<file path="src/rtl/mult_reduce_arbiter.sv">
// Round-robin arbiter that lends one mult_reduce datapath to NUM_REQ requesters, one whole burst at a time,
// and tags each returned result with its requester ID. Define MULT_REDUCE_ARB_FAST_REGRANT_EN for bubble-free regrant.
module mult_reduce_arbiter #(
   parameter int NUM_REQ       = 4,
   parameter int DATA_WIDTH    = 12,
   parameter int NUM_ELEMENTS  = 5,
   parameter int ID_FIFO_DEPTH = 2,
   parameter int ID_WIDTH      = $clog2(NUM_REQ)
) (
   input  logic                           clk,
   input  logic                           rst,
   input  logic [NUM_REQ-1:0]             req_valid_in,
   output logic [NUM_REQ-1:0]             req_ready_in,
   input  logic [NUM_REQ*DATA_WIDTH-1:0]  req_dataa_in,
   input  logic [NUM_REQ*DATA_WIDTH-1:0]  req_datab_in,
   output logic                           mr_valid_out,
   input  logic                           mr_ready_out,
   output logic [DATA_WIDTH-1:0]          mr_dataa_out,
   output logic [DATA_WIDTH-1:0]          mr_datab_out,
   input  logic                           mr_valid_in,
   output logic                           mr_ready_in,
   input  logic [2*DATA_WIDTH-1:0]        mr_result_in,
   output logic                           res_valid_out,
   input  logic                           res_ready_out,
   output logic [2*DATA_WIDTH-1:0]        res_result_out,
   output logic [ID_WIDTH-1:0]            res_id_out,
   output logic                           err_out
);

   localparam int CNT_WIDTH = (NUM_ELEMENTS > 1) ? $clog2(NUM_ELEMENTS) : 1;
   localparam int PTR_WIDTH = (ID_FIFO_DEPTH > 1) ? $clog2(ID_FIFO_DEPTH) : 1;
   localparam int OCC_WIDTH = $clog2(ID_FIFO_DEPTH + 1);

   typedef enum logic {IDLE, BURST} state_t;

   state_t               state, state_nxt;
   logic [ID_WIDTH-1:0]  grant, grant_nxt;
   logic [ID_WIDTH-1:0]  rr_ptr, rr_ptr_nxt, rr_after;
   logic [CNT_WIDTH-1:0] count, count_nxt;
   logic [ID_WIDTH:0]    pick;
   logic                 err;

   logic [ID_WIDTH-1:0]  fifo_mem [ID_FIFO_DEPTH];
   logic [PTR_WIDTH-1:0] wr_ptr, rd_ptr;
   logic [OCC_WIDTH-1:0] occ;
   logic                 fifo_empty, push, pop;

`ifdef MULT_REDUCE_ARB_FAST_REGRANT_EN
   logic [ID_WIDTH:0]    regrant;
   logic [OCC_WIDTH:0]   occ_after_push;
`endif

   // Returns {found, index} of the first valid requester at or after start, wrapping at NUM_REQ.
   function automatic logic [ID_WIDTH:0] rr_pick(input logic [NUM_REQ-1:0] valid,
                                                 input logic [ID_WIDTH-1:0] start);
      logic                found;
      logic [ID_WIDTH-1:0] idx;
      logic [ID_WIDTH-1:0] cand;
      found = 1'b0;
      idx   = '0;
      for (int i = 0; i < NUM_REQ; i++) begin
         cand = ID_WIDTH'((int'(start) + i) % NUM_REQ);
         if (!found && valid[cand]) begin
            found = 1'b1;
            idx   = cand;
         end
      end
      return {found, idx};
   endfunction

   assign rr_after = (grant == ID_WIDTH'(NUM_REQ - 1)) ? '0 : grant + 1'b1;
   assign pick     = rr_pick(req_valid_in, rr_ptr);

   // NOTE: every output of this block gets a default first, so no path can infer a latch.
   always_comb begin
      state_nxt    = state;
      grant_nxt    = grant;
      rr_ptr_nxt   = rr_ptr;
      count_nxt    = count;
      push         = 1'b0;
      req_ready_in = '0;
      mr_valid_out = 1'b0;
      mr_dataa_out = '0;
      mr_datab_out = '0;
`ifdef MULT_REDUCE_ARB_FAST_REGRANT_EN
      regrant        = rr_pick(req_valid_in, rr_after);
      occ_after_push = {1'b0, occ} + (OCC_WIDTH+1)'(1) - (OCC_WIDTH+1)'(pop);
`endif
      case (state)
         IDLE: begin
            if (pick[ID_WIDTH] && (occ < OCC_WIDTH'(ID_FIFO_DEPTH))) begin
               grant_nxt = pick[ID_WIDTH-1:0];
               state_nxt = BURST;
            end
         end
         BURST: begin
            mr_valid_out        = req_valid_in[grant];
            mr_dataa_out        = req_dataa_in[grant*DATA_WIDTH +: DATA_WIDTH];
            mr_datab_out        = req_datab_in[grant*DATA_WIDTH +: DATA_WIDTH];
            req_ready_in[grant] = mr_ready_out;
            if (mr_valid_out && mr_ready_out) begin
               if (count == CNT_WIDTH'(NUM_ELEMENTS - 1)) begin
                  push       = 1'b1;
                  count_nxt  = '0;
                  rr_ptr_nxt = rr_after;
                  state_nxt  = IDLE;
`ifdef MULT_REDUCE_ARB_FAST_REGRANT_EN
                  // The push of this cycle counts against the slot check for the next winner.
                  if (regrant[ID_WIDTH] && (occ_after_push < (OCC_WIDTH+1)'(ID_FIFO_DEPTH))) begin
                     grant_nxt = regrant[ID_WIDTH-1:0];
                     state_nxt = BURST;
                  end
`endif
               end else begin
                  count_nxt = count + 1'b1;
               end
            end
         end
         default: state_nxt = IDLE;
      endcase
   end

   // NOTE: state registers use non-blocking assignments so every flop samples pre-edge values.
   always_ff @(posedge clk or negedge rst) begin
      if (!rst) begin
         state  <= IDLE;
         grant  <= '0;
         rr_ptr <= '0;
         count  <= '0;
      end else begin
         state  <= state_nxt;
         grant  <= grant_nxt;
         rr_ptr <= rr_ptr_nxt;
         count  <= count_nxt;
      end
   end

   // Result path: results return in burst order, so the FIFO head owns the current result.
   assign fifo_empty     = (occ == '0);
   assign res_valid_out  = mr_valid_in & ~fifo_empty;
   assign res_result_out = mr_result_in;
   assign res_id_out     = fifo_mem[rd_ptr];
   assign mr_ready_in    = res_ready_out;
   assign pop            = res_valid_out & res_ready_out;
   assign err_out        = err;

   // NOTE: ID storage is left unreset; occupancy gates every read, so stale entries are never used.
   always_ff @(posedge clk) begin
      if (push) begin
         fifo_mem[wr_ptr] <= grant;
      end
   end

   always_ff @(posedge clk or negedge rst) begin
      if (!rst) begin
         wr_ptr <= '0;
         rd_ptr <= '0;
         occ    <= '0;
         err    <= 1'b0;
      end else begin
         if (push) begin
            wr_ptr <= (wr_ptr == PTR_WIDTH'(ID_FIFO_DEPTH - 1)) ? '0 : wr_ptr + 1'b1;
         end
         if (pop) begin
            rd_ptr <= (rd_ptr == PTR_WIDTH'(ID_FIFO_DEPTH - 1)) ? '0 : rd_ptr + 1'b1;
         end
         case ({push, pop})
            2'b10:   occ <= occ + 1'b1;
            2'b01:   occ <= occ - 1'b1;
            default: occ <= occ;
         endcase
         // A result with no committed burst behind it is a protocol violation; it still drains.
         if (mr_valid_in && fifo_empty) begin
            err <= 1'b1;
         end
      end
   end

endmodule

</file>
<file path="config.mk">
export PLATFORM = ihp-sg13g2
export DESIGN_NAME = mult_reduce_arbiter
export DESIGN_NICKNAME = d
export VERILOG_FILES = /design/src/rtl/mult_reduce_arbiter.sv
export SDC_FILE = /design/constraint.sdc
export NUM_CORES = 1
export LEC_CHECK = 0
export BUFFER_PORTS_ARGS = -buffer_cell sg13g2_buf_2
export CAP_MARGIN = 30
export CORE_ASPECT_RATIO = 0.5
export CORE_MARGIN = 18
export CORE_UTILIZATION = 36
export CTS_BUF_LIST = sg13g2_buf_4 sg13g2_buf_8
export CTS_CLUSTER_SIZE = 7
export DETAILED_ROUTE_END_ITERATION = 8
export PLACE_DENSITY_LB_ADDON = 0.3
export SETUP_SLACK_MARGIN = 0.15
export SLEW_MARGIN = 20
export SYNTH_ARGS = -nofsm -noshare
export SYNTH_HDL_FRONTEND = slang
export SYNTH_SLANG_ARGS = --single-unit
</file>
<file path="constraint.sdc">
create_clock -name clk -period 1.15 [get_ports clk]
set_input_delay 0 -clock clk [delete_from_list [all_inputs] [get_ports clk]]
set_output_delay 0 -clock clk [all_outputs]
set_load 0.01 [all_outputs]
</file>
<file path="ihp-sg13g2_excerpts/config.mk">
# From ihp-sg13g2/config.mk (excerpt)
# The design's config.mk overrides what is set with ?=.
export DONT_USE_CELLS += \
sg13g2_lgcp_1 \
sg13g2_sighold \
sg13g2_slgcp_1 \
sg13g2_dfrbp_2
export MIN_ROUTING_LAYER    ?= Metal2
export MAX_ROUTING_LAYER    ?= Metal5
</file>
<file path="ihp-sg13g2_excerpts/tech.lef">
# From ihp-sg13g2/lef/sg13g2_tech.lef (excerpt)
LAYER Metal2
  TYPE ROUTING ;
  DIRECTION VERTICAL ;
  PITCH 0.48 ;
  WIDTH 0.20 ;
END Metal2
LAYER Metal3
  TYPE ROUTING ;
  DIRECTION HORIZONTAL ;
  PITCH 0.42 ;
  WIDTH 0.20 ;
END Metal3
LAYER Metal4
  TYPE ROUTING ;
  DIRECTION VERTICAL ;
  PITCH 0.48 ;
  WIDTH 0.20 ;
END Metal4
LAYER Metal5
  TYPE ROUTING ;
  DIRECTION HORIZONTAL ;
  PITCH 0.42 ;
  WIDTH 0.20 ;
END Metal5
# From ihp-sg13g2/lef/sg13g2_stdcell.lef (excerpt)
SITE CoreSite
  CLASS CORE ;
  SIZE 0.48 BY 3.78 ;
END CoreSite
</file>
<file path="ihp-sg13g2_excerpts/setRC.tcl">
# From ihp-sg13g2/setRC.tcl (excerpt)
# Resistance in kohm and capacitance in pF, per um of wire. Final timing uses extracted values instead.
set_layer_rc -layer Metal2 -resistance 2.53519E-03 -capacitance 1.69121E-04
set_layer_rc -layer Metal3 -resistance 1.54329E-03 -capacitance 1.82832E-04
set_layer_rc -layer Metal4 -resistance 6.31424E-04 -capacitance 1.66454E-04
set_layer_rc -layer Metal5 -resistance 6.84051E-04 -capacitance 8.57431E-05
set_wire_rc -signal -resistance 2.07259E-03 -capacitance 1.73072E-04
set_wire_rc -clock -resistance 2.48603E-03 -capacitance 1.44812E-04
</file>
<file path="ihp-sg13g2_excerpts/cells.lib">
/* Excerpt of the cell library that the flow read, with its values unchanged. It holds, for a
   selection of cell families, the type with the most total area after synthesis. Some cells of the
   worst setup path after synthesis are included. Some of that path's arcs have their delay table,
   in full. Of an arc's conditions, only those that set its delay on the path are kept. Everything
   else is left out. */
/* ihp-sg13g2/lib/sg13g2_stdcell_typ_1p20V_25C.lib */
library (sg13g2_stdcell_typ_1p20V_25C) {
  delay_model : table_lookup;
  capacitive_load_unit (1,pf);
  leakage_power_unit : "1pW";
  time_unit : "1ns";
  voltage_unit : "1V";
  input_threshold_pct_fall : 50;
  input_threshold_pct_rise : 50;
  nom_temperature : 25;
  nom_voltage : 1.2;
  output_threshold_pct_fall : 50;
  output_threshold_pct_rise : 50;
  slew_lower_threshold_pct_fall : 20;
  slew_lower_threshold_pct_rise : 20;
  slew_upper_threshold_pct_fall : 80;
  slew_upper_threshold_pct_rise : 80;
  operating_conditions (sg13g2_stdcell_typ_1p20V_25C) {
    process : 1;
    temperature : 25;
    voltage : 1.2;
  }
  lu_table_template (TIMING_DELAY_7x7ds1) {
    variable_1 : input_net_transition;
    variable_2 : total_output_net_capacitance;
  }
  cell (sg13g2_and2_1) {
    area : 9.072;
    cell_leakage_power : 137.61;
    pin (X) {
      direction : "output";
      function : "(A*B)";
      max_capacitance : 0.3;
    }
    pin (A) {
      direction : "input";
      capacitance : 0.00254256;
    }
    pin (B) {
      direction : "input";
      capacitance : 0.00253612;
    }
  }
  cell (sg13g2_buf_1) {
    area : 7.2576;
    cell_leakage_power : 110.317;
    pin (X) {
      direction : "output";
      function : "A";
      max_capacitance : 0.3;
    }
    pin (A) {
      direction : "input";
      capacitance : 0.00226339;
    }
  }
  cell (sg13g2_dfrbpq_1) {
    area : 48.9888;
    cell_leakage_power : 510.516;
    pin (Q) {
      direction : "output";
      function : "IQ";
      max_capacitance : 0.3;
    }
    pin (CLK) {
      direction : "input";
      capacitance : 0.00276968;
    }
    pin (D) {
      direction : "input";
      capacitance : 0.00141962;
    }
    pin (RESET_B) {
      direction : "input";
      capacitance : 0.00508666;
    }
    ff (IQ,IQN) {
      clear : "RESET_B'";
      clocked_on : "CLK";
      next_state : "D";
    }
  }
  cell (sg13g2_mux4_1) {
    area : 38.1024;
    cell_leakage_power : 464.975;
    pin (X) {
      direction : "output";
      function : "(A0*(!S0*!S1))+(A1*(S0*!S1))+(A2*(!S0*S1))+(A3*(S0*S1))";
      max_capacitance : 0.3;
      timing () {
        related_pin : "S0";
        timing_sense : negative_unate;
        timing_type : combinational;
        when : "(A2 * !A3 * S1)";
        cell_rise (TIMING_DELAY_7x7ds1) {
          index_1 ("0.0186, 0.0966, 0.174, 0.3294, 0.6408, 1.263, 2.5074");
          index_2 ("0.001, 0.0234, 0.039, 0.0648, 0.108, 0.18, 0.3");
          values ( \
            "0.175779, 0.256402, 0.301511, 0.373926, 0.494211, 0.694209, 1.02728", \
            "0.21308, 0.294029, 0.338883, 0.411314, 0.532334, 0.731548, 1.06431", \
            "0.238237, 0.318773, 0.363891, 0.436381, 0.556708, 0.756573, 1.09035", \
            "0.275811, 0.356416, 0.401294, 0.473722, 0.594029, 0.793962, 1.12679", \
            "0.329027, 0.40965, 0.454814, 0.527097, 0.647316, 0.847113, 1.1798", \
            "0.400326, 0.482234, 0.526959, 0.59931, 0.719753, 0.919616, 1.25221", \
            "0.490342, 0.573973, 0.618512, 0.691125, 0.811876, 1.01172, 1.34459" \
          );
        }
      }
    }
    pin (A0) {
      direction : "input";
      capacitance : 0.0027824;
    }
    pin (A1) {
      direction : "input";
      capacitance : 0.00275974;
    }
    pin (A2) {
      direction : "input";
      capacitance : 0.00278105;
    }
    pin (A3) {
      direction : "input";
      capacitance : 0.00284281;
    }
    pin (S0) {
      direction : "input";
      capacitance : 0.00824878;
    }
    pin (S1) {
      direction : "input";
      capacitance : 0.00501805;
    }
  }
  cell (sg13g2_nand4_1) {
    area : 10.8864;
    pin (Y) {
      direction : "output";
      function : "!(A*B*C*D)";
      max_capacitance : 0.3;
      timing () {
        related_pin : "B";
        timing_sense : negative_unate;
        timing_type : combinational;
        cell_fall (TIMING_DELAY_7x7ds1) {
          index_1 ("0.0186, 0.0966, 0.174, 0.3294, 0.6408, 1.263, 2.5074");
          index_2 ("0.001, 0.0234, 0.039, 0.0648, 0.108, 0.18, 0.3");
          values ( \
            "0.0712232, 0.249198, 0.371532, 0.573904, 0.912287, 1.4768, 2.41725", \
            "0.0971045, 0.281225, 0.404159, 0.607289, 0.945852, 1.51009, 2.45048", \
            "0.115536, 0.311595, 0.435433, 0.638403, 0.97753, 1.54208, 2.48256", \
            "0.142168, 0.366828, 0.495835, 0.701153, 1.0408, 1.60588, 2.54714", \
            "0.179651, 0.458491, 0.602686, 0.821321, 1.16821, 1.73442, 2.67545", \
            "0.235331, 0.597597, 0.774187, 1.02576, 1.4034, 1.98936, 2.93715", \
            "0.322433, 0.80121, 1.02814, 1.34115, 1.78887, 2.44142, 3.4374" \
          );
        }
      }
    }
    pin (A) {
      direction : "input";
      capacitance : 0.00287103;
    }
    pin (B) {
      direction : "input";
      capacitance : 0.00301034;
    }
    pin (C) {
      direction : "input";
      capacitance : 0.00302907;
    }
    pin (D) {
      direction : "input";
      capacitance : 0.00299934;
    }
  }
  cell (sg13g2_nor2_1) {
    area : 7.2576;
    cell_leakage_power : 82.9235;
    pin (Y) {
      direction : "output";
      function : "!(A+B)";
      max_capacitance : 0.3;
      timing () {
        related_pin : "B";
        timing_sense : negative_unate;
        timing_type : combinational;
        cell_rise (TIMING_DELAY_7x7ds1) {
          index_1 ("0.0186, 0.0966, 0.174, 0.3294, 0.6408, 1.263, 2.5074");
          index_2 ("0.001, 0.0234, 0.039, 0.0648, 0.108, 0.18, 0.3");
          values ( \
            "0.0354437, 0.167884, 0.257977, 0.406183, 0.654438, 1.06774, 1.75696", \
            "0.0583183, 0.203188, 0.293381, 0.442158, 0.690831, 1.10461, 1.79402", \
            "0.0706742, 0.236449, 0.327929, 0.476635, 0.725244, 1.14, 1.82824", \
            "0.0875366, 0.294866, 0.395804, 0.54924, 0.798443, 1.21217, 1.90141", \
            "0.110238, 0.382659, 0.507416, 0.682432, 0.944948, 1.36212, 2.05097", \
            "0.139966, 0.503209, 0.664244, 0.885028, 1.19355, 1.64636, 2.34522", \
            "0.178398, 0.659607, 0.878351, 1.16965, 1.5666, 2.11326, 2.89652" \
          );
        }
      }
    }
    pin (A) {
      direction : "input";
      capacitance : 0.00304068;
    }
    pin (B) {
      direction : "input";
      capacitance : 0.00291906;
    }
  }
}
</file>
-- After elaboration in Yosys (flattened, before gate mapping)
Memory sizes are Yosys's and may differ from the RTL's.
Cells that the tools add are included.
- shift operators: 2
- eq/ne operators: 4
- multiply operators: 1
- multiplexer cells: 38
- $lt $le $gt $ge: 7
- add/subtract/negate cells: 9
- bitwise logic cells: 5
- reduce and logical (&&, ||, !) cells: 15
- operators by type and width (operator ; number):
    indexed part select 48 x 7 -> 12 bit ; 2
    2-to-1 mux 12 bit ; 2
    2-to-1 mux 1 bit ; 21
    < comparator 2 x 3 -> 1 bit, second input constant ; 5
    binary-select mux 1 bit (select 2 bit) ; 5
    2-to-1 mux 2 bit ; 5
    logical AND 1 bit ; 7
    adder 2 x 1 -> 2 bit, second input constant ; 3
    adder 2 bit, second input constant ; 2
    bitwise AND 4 bit ; 1
    equality test 2 bit, second input constant ; 2
    multiplier 2 x 2 -> 4 bit, second input constant ; 1
    2-to-1 mux 4 bit ; 1
    case mux 2 bit (2 select lines) ; 1
    AND reduction 2 bit ; 2
    adder 3 x 1 -> 3 bit, second input constant ; 1
    equality test 3 bit, second input constant ; 1
    logical NOT 1 bit ; 3
    2-to-1 mux 3 bit ; 1
    AND reduction 3 bit ; 1
    adder 1 bit, second input constant ; 2
    bitwise AND 1 bit ; 2
    demux 1 bit (select 2 bit) ; 1
    equality test 2 x 1 -> 1 bit, second input constant ; 1
    other kinds (7) ; 8
- memories: 1
- RAM bits: 4
- register bits: 13
- output and inout port bits: 58
- word-level logic and storage cells: 90
- bits of input ports: 129
- memory list (name ; depth ; width ; rd ports ; clocked after memory_dff ; write ports ; RTL line ; source):
    fifo_mem ; 2 ; 2 ; 1 ; 0 ; 1 ; 43 ; logic [ID_WIDTH-1:0] fifo_mem [ID_FIFO_DEPTH];

-- Logic depth before layout (Yosys ltp)
- word-level depth: 15
- mapped depth: 6
- mapped depth without buffers: 4

-- Worst setup path before layout
No wires, ideal clock.
- path kind: register to register
- start point: register grant[1]
- end point: memory fifo_mem[0][1] (netlist name)
- data arrival time: 0.971 ns
- setup slack: 0.057 ns
- path buffers: 2
- period minus slack after synthesis: 1.093 ns
- library setup time: 0.123 ns
- stages on the path, launching flop included: 7
- required time: 1.027 ns
- cell sequence: dfrbpq_1 > buf_8 > mux4_1 > nand4_1 > buf_4 > nor2_1 > mux2_1
- word-level cells in the longest chain between the ends: 7
- ends and longest elaborated chain (item ; RTL line ; source):
    start: declaration ; 37 ; logic [ID_WIDTH-1:0] grant, grant_nxt;
    start signal: assignment ; 132 ; grant <= grant_nxt;
    binary-select mux 1 bit (select 2 bit) ; 97 ; mr_valid_out = req_valid_in[grant];
    2-to-1 mux 1 bit (not written as such) ; 97 ;
    logical AND 1 bit ; 101 ; if (mr_valid_out && mr_ready_out) begin
    2-to-1 mux 1 bit ; 101 ;
    2-to-1 mux 1 bit ; 89 ; case (state)
    2-to-1 mux 1 bit ; 149 ; if (push) begin
    2-to-1 mux 1 bit (not written as such) ; 150 ; fifo_mem[wr_ptr] <= grant;
    end: declaration ; 43 ;
Parallel ways exist; a longest one is shown, timed or not. The select of a mux whose other input is x is not followed.

-- Worst setup path in the final report
- start point: register grant[1]
- end point: memory fifo_mem[1][1] (netlist name)
The elaborated chain is that of the path after synthesis.

-- The excerpt's cells in the synthesized netlist
- instances and area (cell ; number ; area of all instances (µm²)):
    mux4_1 ; 25 ; 952.6
    dfrbpq_1 ; 17 ; 832.8
    and2_1 ; 27 ; 244.9
    buf_1 ; 32 ; 232.2
    nor2_1 ; 9 ; 65.3
    nand4_1 ; 2 ; 21.8
    other types (21) ; 64 ; 722.1
    all cells ; 176 ; 3071.8

-- Worst setup path after synthesis, arc by arc
No wires, ideal clock.
- path kind: register to register
- clock arrival at the launching flip-flop: 0.0000 ns
- arcs (cell ; pins ; edge in and out ; slew at the input (ns) ; output load (pF) ; arc delay (ns) ; arrival at the output (ns)):
    dfrbpq_1 ; CLK -> Q ; rise -> fall ; 0.0000 ; 0.0084 ; 0.1635 ; 0.1635
    buf_8 ; A -> X ; fall -> fall ; 0.0358 ; 0.0183 ; 0.0774 ; 0.2408
    mux4_1 ; S0 -> X ; fall -> rise ; 0.0231 ; 0.0143 ; 0.2258 ; 0.4666
    nand4_1 ; B -> Y ; rise -> fall ; 0.0783 ; 0.0036 ; 0.1118 ; 0.5784
    buf_4 ; A -> X ; fall -> fall ; 0.0831 ; 0.0360 ; 0.1180 ; 0.6964
    nor2_1 ; B -> Y ; fall -> rise ; 0.0435 ; 0.0102 ; 0.0987 ; 0.7951
    mux2_1 ; S -> X ; rise -> fall ; 0.1046 ; 0.0014 ; 0.1754 ; 0.9706
- data arrival time: 0.9706 ns
- required time: 1.0274 ns
- setup slack: 0.0568 ns

==> summary.md <==
| Metric | Value |
|---|---|
| Initial DRC Count | `81` |
| Area Overhead vs Synth | `44.6%` |
| Total grt overflow | `0` |
| Hold crit path type | `primary input to output port` |
| Initial antenna violation count | `0` |
| Post-DP HPWL | `around 8000 µm` |
| Clock Power Share | `approximately 7.3%` |
| Syn Std Cell Area | `0.00307 mm²` |
| Vias per cell | `about 5.6` |
| Synth Instances | `between 150 and 200` |
| Maximum vdd ir drop | `roughly 8.8 mV` |
| Worst Skew | `0.00264 ns` |
| Clk buf depth | `2` |
| Nets | `around 440` |
| Seq cells post-synth | `17` |
| Fillers | `approximately 470` |
| Fin crit share | `around nine tenths` |
| Worst Setup End Kind | `register` |
| CTS root buf | `buf_4` |
| Io pins | `~190` |
| H-Tree Depth | `2` |
| Vias in the first global route | `roughly 1,800` |
| ANT nets after route | `0` |
| Psw | `between 0.001 and 0.0015 W` |
| TritonCTS clock tree | `done` |
| RSZ-0062 raised after global routing | `true` |
| Finished Cell Area | `0.00444 mm²` |
| Core Area | `about 0.0084 mm²` |
| Max-cap violations | `0` |
| Placement Cell Area | `approximately 0.0042 mm²` |
| Slew Viols, Final | `0` |
| Comb power frac | `between 60% and 70%` |
| PD cells | `955 mW/mm²` |
| Avg Cell Area, Syn | `around 17 µm²` |
| Cts hold-fix bufs | `0` |
| CP Data Required Time | `1.21 ns` |
| Final TNS setup | `0 ns` |
| Port bufs | `138` |
| Sink Count | `17` |
| Cts bufs inserted | `5` |
| Setup WS post-layout | `about 0.12 ns` |
| Pin count of the biggest net entering global routing | `9` |
| Share of cells above drive strength 1 | `52.2%` |
| Well Taps | `0` |
| Sw frac | `between 30 and 40%` |
| Static leakage | `between 200 and 300 nW` |
| DR WL Metal4 | `100 µm` |
| Register area share after synthesis | `about 27%` |
| Tmin final | `around 1.0 ns` |
| Drt pass-1 iters | `4` |
| Relative slew slack | `between 90% and 100%` |
| Hold_ws | `between 0.000008 and 0.000009 ns` |
| Final setup fails | `0` |
| Pre-CTS setup slack | `0.0746 ns` |
| Reg clk slew, reported paths | `0.04 ns` |
| CP Max Fanout | `7` |
| Worst-Skew Late Latency | `around 0.18 ns` |
| Die ar. | `about 0.017 mm²` |
| Critical path buffer and inverter count | `1` |
| Crit-path cells | `mux4_1 -> nand4_1 -> buf_2 -> or2_1 -> mux2_1` |
| Critical path type | `register to register` |
| Routability cong. | `about 0.63` |
| Die H | `just over 100 µm` |
| Overall routing resource usage | `7.22%` |
| Synth cell types | `27` |
| Outcome | `finished clean` |
| Initial Util | `36.7%` |
| ANT cells | `0` |
| DR WL/cell | `slightly below 30 µm` |
| Worst-margin pin slew | `0.250 ns` |
| Remaining DRCs | `0` |
| Pins over their fanout limit | `0` |
| Fin. Hold Viols | `0` |
| Data arrival, critical path | `between 1 and 1.5 ns` |
| First-pass GRT wire length | `roughly 14,000 µm` |
| F_max | `just under 1000 MHz` |
| Syn. warnings | `1` |
| Startpoint type of the worst setup path | `register` |
| Site Rows | `17` |
| Die width | `between 150 and 200 µm` |
| Metal3 wire length | `3860 µm` |
| WL Metal2 | `5300 µm` |
| Critical path's slowest cell | `mux4_1` |
| P_int | `roughly 0.0029 W` |
| Final wirelength | `around 9300 µm` |
| Via count | `roughly 1,800` |
| CP delay by family, top | `multiplexers` |
| CP peak stage delay | `~0.21 ns` |
| Sequential group share of total power | `~30%` |
-- flip-flops by register name, summed over array words and instances (netlist names) --
signal,cells
occ,2
wr_ptr,1
state,1
err_out,1
grant,2
rd_ptr,1
fifo_mem,4
count,3
rr_ptr,2
-- cell usage after synthesis, drive strengths merged --
cell | n | area (µm²)
buf | 37 | 303
and2 | 27 | 245
mux4 | 25 | 953
dfrbpq | 17 | 833
mux2 | 10 | 181
nor2 | 9 | 65.3
inv | 6 | 32.7
nand2 | 6 | 43.5
a21oi | 5 | 45.4
o21ai | 5 | 45.4
nor3 | 4 | 36.3
nand2b | 3 | 27.2
nor2b | 3 | 27.2
xor2 | 3 | 43.5
a21o | 2 | 25.4
a221oi | 2 | 29.0
and3 | 2 | 25.4
nand3 | 2 | 18.1
nand4 | 2 | 21.8
xnor2 | 2 | 29.0
and4 | 1 | 14.5
nor4 | 1 | 10.9
or2 | 1 | 9.07
tiehi | 1 | 7.26
-- power by group through the flow --
| stage | registers, W | logic [W] | clock network (W) |
|---|---|---|---|
| after floorplan | 0.00118 | 0.00185 | 0 |
| after global placement | 0.00122 | 0.00249 | 0 |
| after detailed placement | 0.00123 | 0.00254 | 0 |
| after CTS | 0.00124 | 0.00266 | 0.000314 |
| after global routing | 0.00126 | 0.00287 | 0.000341 |
| final | 0.00124 | 0.00269 | 0.000308 |
-- worst paths after layout --
check / from / cells past startpoint / slack [ns] / endpoint
max in group asynchronous: rst / 2 / 0.83 / err_out
max: grant[1] / 5 / 0.12 / fifo_mem[1][1]
max reg2reg: grant[1] / 5 / 0.12 / fifo_mem[1][1]
min: mr_result_in[14] / 0 / 0.000009 / res_result_out[14]
min in group asynchronous: rst / 1 / 0.06 / count[1]
min reg2reg: err_out / 1 / 0.29 / err_out
-- cell usage in the layout (no fill, tap or decap), drive strengths merged --
master	synthesis	routed
mux4	25	25
o21ai	5	5
a221oi	2	2
inv	6	9
nor3	4	4
a21oi	5	5
nand2	6	6
dfrbpq	17	17
and4	1	1
mux2	10	10
xor2	3	3
nand3	2	2
xnor2	2	2
tiehi	1	4
nor2b	3	3
or2	1	1
nand2b	3	3
and2	27	27
buf	37	169
and3	2	2
a21o	2	2
nor4	1	1
nand4	2	2
nor2	9	9
-- per-layer routing --
| layer | track usage [%] | part of all wire (%) | up-vias |
|---|---|---|---|
| Metal1 | - | - | 919 |
| Metal2 | 19.6 | 57 | 816 |
| Metal3 | 10.2 | 42 | 32 |
| Metal4 | 0.298 | 1.1 | 0 |
| Metal5 | 0 | 0 | - |
-- cell type report --
cell class              instances  area (µm²)  share of cell area [%]
repair buffers                164        1540                    34.7
inverters                       6        32.7                   0.735
tie cells                       4        29.0                   0.654
multi-input cells             115        1910                    43.1
flip-flops and latches         17         836                    18.8
clock inverters                 3        16.3                   0.368
clock buffers                   5        72.6                    1.63
-- timing repair --
item	in CTS	in global routing
pin swaps	1	3
resized for setup	24	6
setup buffers	3	2
endpoints found under the setup margin	32	35
-- through the flow --
step | instances | power [W] | utilization (%)
floorplan | 179 | 0.00303 | -
finish | 314 | 0.00424 | 53.1
global placement | 301 | 0.00371 | 50.2
CTS | 312 | 0.00421 | 52.6
detailed placement | 301 | 0.00377 | 50.2
global route | 314 | 0.00447 | 53.1
-- logic make-up (layout without fill, tap and decap cells) --
family / count (synthesis) / in the layout / share of synthesized area (%)
AOI/OAI and AO/OA: 14 / 14 / 4.73
xor gates and xnor gates: 5 / 5 / 2.36
buffers and inverters: 43 / 178 / 10.9
DFF: 17 / 17 / 27.1
muxes: 35 / 35 / 36.9
other: 1 / 4 / 0.236
and+or+nand+nor: 61 / 61 / 17.7
Power figures use the tool's default switching activity.
